## src/rtl/ed25519_io_ctrl.sv

```systemverilog
`default_nettype none
// ============================================================================
// Module      : ed25519_io_ctrl
// Description : Stream-side front end of the ed25519 point-multiply core.
//               Collects 12 x 64-bit input beats (scalar, Px, Py, each
//               MSB-first) into operand registers, pulses the core start,
//               captures the 512-bit result {Rx, Ry} on core done and
//               replays it as 8 x 64-bit output beats, MSB-first.
// Ports       :
//   i_clk, i_rst_n            clock, synchronous active-low reset
//   i_in_valid / o_in_ready   input beat handshake, i_in_data payload
//   o_out_valid / i_out_ready output beat handshake, o_out_data payload
//   o_scalar, o_px, o_py      operands presented to the core
//   o_core_start              one-cycle launch pulse
//   i_core_done, i_rx, i_ry   single-cycle result strobe and result
// Revision    : 1.0  initial release
// ============================================================================
module ed25519_io_ctrl #(
    parameter int DATA_W    = 64,
    parameter int PATN_W    = 256,
    parameter int IN_BEATS  = 3 * PATN_W / DATA_W,
    parameter int OUT_BEATS = 2 * PATN_W / DATA_W
) (
    input  logic              i_clk,
    input  logic              i_rst_n,
    input  logic              i_in_valid,
    output logic              o_in_ready,
    input  logic [DATA_W-1:0] i_in_data,
    output logic              o_out_valid,
    input  logic              i_out_ready,
    output logic [DATA_W-1:0] o_out_data,
    output logic [PATN_W-1:0] o_scalar,
    output logic [PATN_W-1:0] o_px,
    output logic [PATN_W-1:0] o_py,
    output logic              o_core_start,
    input  logic              i_core_done,
    input  logic [PATN_W-1:0] i_rx,
    input  logic [PATN_W-1:0] i_ry
);

    localparam int c_max_beats = (IN_BEATS > OUT_BEATS) ? IN_BEATS : OUT_BEATS;
    localparam int c_cnt_w     = $clog2(c_max_beats);
    localparam int c_opnd_w    = 3 * PATN_W;
    localparam int c_res_w     = 2 * PATN_W;

    localparam logic [1:0] c_st_recv  = 2'd0;
    localparam logic [1:0] c_st_start = 2'd1;
    localparam logic [1:0] c_st_busy  = 2'd2;
    localparam logic [1:0] c_st_send  = 2'd3;

    localparam logic [c_cnt_w-1:0] c_in_last  = c_cnt_w'(IN_BEATS - 1);
    localparam logic [c_cnt_w-1:0] c_out_last = c_cnt_w'(OUT_BEATS - 1);

    logic [1:0]          r_state;
    logic [c_cnt_w-1:0]  r_cnt;
    logic [c_opnd_w-1:0] r_opnd;      // {scalar, Px, Py}
    logic [c_res_w-1:0]  r_sr;        // {Rx, Ry}, shifted left per output beat
    logic                r_in_ready;
    logic                r_out_valid;
    logic                r_core_start;

    logic w_in_hs;
    logic w_out_hs;

    assign w_in_hs  = i_in_valid & r_in_ready;
    assign w_out_hs = r_out_valid & i_out_ready;

    always_ff @(posedge i_clk) begin
        if (!i_rst_n) begin
            r_state      <= c_st_recv;
            r_cnt        <= '0;
            r_opnd       <= '0;
            r_sr         <= '0;
            r_in_ready   <= 1'b1;
            r_out_valid  <= 1'b0;
            r_core_start <= 1'b0;
        end else begin
            case (r_state)
                c_st_recv: begin
                    if (w_in_hs) begin
                        // Each beat lands directly in its own slice, so
                        // the operands of the previous job stay intact
                        // except for the slice just overwritten.
                        for (int b = 0; b < IN_BEATS; b++) begin
                            if (r_cnt == c_cnt_w'(b)) begin
                                r_opnd[(c_opnd_w-1)-b*DATA_W -: DATA_W] <= i_in_data;
                            end
                        end
                        if (r_cnt == c_in_last) begin
                            r_cnt        <= '0;
                            r_state      <= c_st_start;
                            r_in_ready   <= 1'b0;
                            r_core_start <= 1'b1;
                        end else begin
                            r_cnt <= r_cnt + 1'b1;
                        end
                    end
                end

                c_st_start: begin
                    r_core_start <= 1'b0;
                    r_state      <= c_st_busy;
                end

                c_st_busy: begin
                    if (i_core_done) begin
                        r_sr        <= {i_rx, i_ry};
                        r_out_valid <= 1'b1;
                        r_state     <= c_st_send;
                    end
                end

                c_st_send: begin
                    if (w_out_hs) begin
                        r_sr <= {r_sr[c_res_w-DATA_W-1:0], {DATA_W{1'b0}}};
                        if (r_cnt == c_out_last) begin
                            // Ready rises on the same edge as the final
                            // output beat so the next job can stream in
                            // immediately.
                            r_cnt       <= '0;
                            r_out_valid <= 1'b0;
                            r_in_ready  <= 1'b1;
                            r_state     <= c_st_recv;
                        end else begin
                            r_cnt <= r_cnt + 1'b1;
                        end
                    end
                end

                default: begin
                    r_state      <= c_st_recv;
                    r_cnt        <= '0;
                    r_in_ready   <= 1'b1;
                    r_out_valid  <= 1'b0;
                    r_core_start <= 1'b0;
                end
            endcase
        end
    end

    assign o_in_ready   = r_in_ready;
    assign o_out_valid  = r_out_valid;
    assign o_out_data   = r_out_valid ? r_sr[c_res_w-1 -: DATA_W] : '0;
    assign o_core_start = r_core_start;
    assign o_scalar     = r_opnd[c_opnd_w-1 -: PATN_W];
    assign o_px         = r_opnd[2*PATN_W-1 -: PATN_W];
    assign o_py         = r_opnd[PATN_W-1:0];

endmodule
`default_nettype wire

```

## config.mk

```make
export PLATFORM = asap7
export DESIGN_NAME = ed25519_io_ctrl
export DESIGN_NICKNAME = d
export VERILOG_FILES = /design/src/rtl/ed25519_io_ctrl.sv
export SDC_FILE = /design/constraint.sdc
export NUM_CORES = 2
export LEC_CHECK = 0
export ABC_CLOCK_PERIOD_IN_PS = 680
export BUFFER_PORTS_ARGS = -buffer_cell BUFx2_ASAP7_75t_R
export CORE_AREA = 1.5 1.5 47.3 47.5
export CORNER = WC
export CTS_BUF_LIST = BUFx2_ASAP7_75t_R
export DETAILED_ROUTE_END_ITERATION = 7
export DIE_AREA = 0 0 48.8 49
export PLACE_DENSITY = 0.68
export SYNTH_ARGS = -nofsm -noshare
export SYNTH_HDL_FRONTEND = slang
export SYNTH_SLANG_ARGS = --single-unit
```

## constraint.sdc

```tcl
# times in ps, capacitances in fF
create_clock -name i_clk -period 680 [get_ports i_clk]
set_clock_uncertainty 20 [all_clocks]
set_input_delay 136 -clock i_clk [delete_from_list [all_inputs] [get_ports i_clk]]
set_output_delay 136 -clock i_clk [all_outputs]
set_load 10 [all_outputs]
```

==> run summary <==
DR WL M3: 16000 um
WHS Endpoint: r_opnd[352]
Vias in the first global route: 65500
FF-to-FF path depth: 8
Starting Density: 0.434
CTS HTree Levels: 4
Power, Total: 0.00346 W
Failing checks: setup timing
CP Capture Type: output port
Max IR drop VDD: 1410 uV
Primary FF master, synth: DFFHQNx1
CP Launch Type: flop
Placer Congestion: 0.602
Relative slew slack: 0.127
# rows: 169
Clock Tree Root: BUFx2
M4 Wirelength: 6450 um
RSZ-0062 raised after global routing: true
Initial DRC Count: 2233
N_diodes: 0
Clock transition at path regs: 49 ps
Largest net degree at the start of global routing: 99
Clock sinks: 1289
Share of cells above drive strength 1: 0.609
Max Slew Vio Count: 0
DP HPWL: 19400 um
Post-Route WL: 34200 um
Grt ovf: 0
Netlist cell types: 28
Cell count after placement: 7701
Final worst-path cycle share: 1.09
Hold Startpoint: i_rst_n
TritonCTS Buffers: 226
DRT antenna net count: 0
Layout Nets: 11200
Mean Syn Cell Area: 0.120 sq um
Final std cells w/o fill: 11200
RR Endpoint: r_sr[464]
Die width: 48.8 um
DRC: 0
Required time worst endpoint: 524 ps
First-pass GRT wire length: 40600 um
All-layer global routing usage: 0.138
Hold crit path type: primary input to flop
Register-to-register setup slack: 2 ps
Max-cap violations: 0
Via-per-instance ratio: 7.58
Minimum clock period: 739 ps
Status: finished, violations left
Post-synthesis register bit count: 1289
Power per Cell Area: 2970 nW/um^2
Leakage: 17400 nW
Worst reg2reg startpoint: r_state[0]
Port bufs: 1415
Tightest Pin Transition: 279 ps
Critical-path maximum fanout: 4
CTS max path bufs: 3
Fin worst setup slack: -58.8 ps
Crit path kind: flop to output port
Vias post-DR: 84800
Worst Hold Depth: 5
Post-Syn Instances: 7554
Synth warn: 1
DIE HEIGHT: 49 um
Die area: 2390 sq um
Syn-to-layout area delta: 28.6%
Fmax: 1350 MHz
Register area share after synthesis: 0.415
Top-Level Pins: 1416
Mapped Nets: 8135
Clock latency on the worst-skew pair: 262 ps
TritonCTS clock tree: done
First-pass DRT Iterations: 5
Post-synth ARST share: 0
Final setup viols: 65
Final Hold Vio Count: 0
DRT M2 WL: 9460 um
Core Region: 2090 sq um
Average wire per standard cell: 3.06 um
Synthesized cell area: 906 sq um
Worst Path Arrival: 583 ps
==> repair_timing <==
| item | 4_1_cts | 5_1_grt |
|---|---|---|
| setup endpoints to repair | 66 | 117 |
| pin swaps | 1 | 3 |
| hold buffers | 1625 | 1453 |
| hold endpoints to repair | 1287 | 1035 |
| cloned | 8 | 2 |
| setup buffers | 10 | 11 |
==> power breakdown <==
group / internal, W / switching (W) / leakage, nW / total, W
combinational: 0.000260 / 0.000276 / 13800 / 0.000550
sequential: 0.00179 / 0.0000109 / 3260 / 0.00180
clock: 0.000416 / 0.000693 / 370 / 0.00111
==> area by class of cell <==
class	count	area, sq um
repair buffers	4683	356
clock inverters	38	4.26
fillers	8591	922
inverters	843	36.9
flip-flops and latches	1289	376
multi-input cells	3570	355
well taps	423	12.3
clock buffers	348	25.4
==> cell families (layout without fill, tap and decap cells) <==
group / after synthesis / in the layout / share of synthesized area
flops: 1289 / 1289 / 0.415
xor+xnor: 1 / 1 / 0.000177
compound gates: 2127 / 2127 / 0.248
buf+inv: 2695 / 5912 / 0.197
simple gates: 1442 / 1442 / 0.140
==> worst max-delay path by stage <==
stage | start | to | cells past startpoint
after floorplan | o_in_ready | r_opnd[327] | 8
after global placement | i_in_valid | r_opnd[473] | 8
after detailed placement | i_in_valid | r_opnd[471] | 8
after CTS | o_out_valid | o_out_data[63] | 5
after global routing | o_out_valid | o_out_data[16] | 6
final | o_out_valid | o_out_data[16] | 6
==> metrics by stage <==
stage	TNS (ps)	worst slack (ps)	hold WS [ps]	utilization	instance area [sq um]
global route	-7725	-131	-6.21	0.558	1170
global placement	0	53.4	67.8	0.429	896
detailed placement	0	54.3	64.6	0.429	896
finish	-2853	-58.8	49.9	0.558	1170
CTS	-5153	-88.6	-99.6	0.505	1050
floorplan	0	141	58.2	-	906
==> worst max-delay path: stages, from the launching register on <==
cell      delay [ps]
DFFHQNx3         121
BUFx3             40
BUFx6f            29
BUFx12f           30
BUFx12f           27
NOR2x1            27
BUFx6f            44
==> layout by cell type, fill, tap and decap left out, types with 18 or more instances in the layout <==
master	synthesis	routed
INVx2	0	28
OR2x2	64	64
BUFx12f	7	18
AND2x2	131	131
NOR2x1	451	395
DFFHQNx1	1289	1288
INVx1	843	840
AO22x1	64	60
BUFx2	1725	4825
NOR2x2	0	56
BUFx3	57	47
OA211x2	1217	1217
BUFx6f	63	112
NAND2x1	777	777
AO21x1	834	834
BUFx5	0	21
==> registers in the layout, summed over array words and instances (netlist names) <==
name	count
o_in_ready	1
o_out_valid	1
r_state	2
r_cnt	4
r_opnd	768
r_sr	512
o_core_start	1
==> cells in the mapped netlist, types with 2 or more instances <==
cell type | number | area [sq um]
BUFx2 | 1725 | 126
DFFHQNx1 | 1289 | 376
OA211x2 | 1217 | 142
INVx1 | 843 | 36.9
AO21x1 | 834 | 73.0
NAND2x1 | 777 | 68.0
NOR2x1 | 451 | 39.5
AND2x2 | 131 | 11.5
AO22x1 | 64 | 8.40
OR2x2 | 64 | 5.60
BUFx6f | 63 | 9.19
BUFx3 | 57 | 4.99
OA21x2 | 8 | 0.816
BUFx12f | 7 | 1.84
AND3x1 | 3 | 0.262
AND4x2 | 3 | 0.350
OR3x1 | 3 | 0.262
AND4x1 | 2 | 0.204
AOI211x1 | 2 | 0.350
OR4x2 | 2 | 0.233
OR5x2 | 2 | 0.262
==> layer usage <==
layer,share of wire,vias to the layer above,GRT usage
M1,-,29700,-
M2,0.28,43800,0.285
M3,0.47,9433,0.265
M4,0.19,1798,0.0872
M5,0.065,38,0.0432
M6,0.00050,18,0
M7,0.00085,-,0
(Power assumes the default switching activity.)
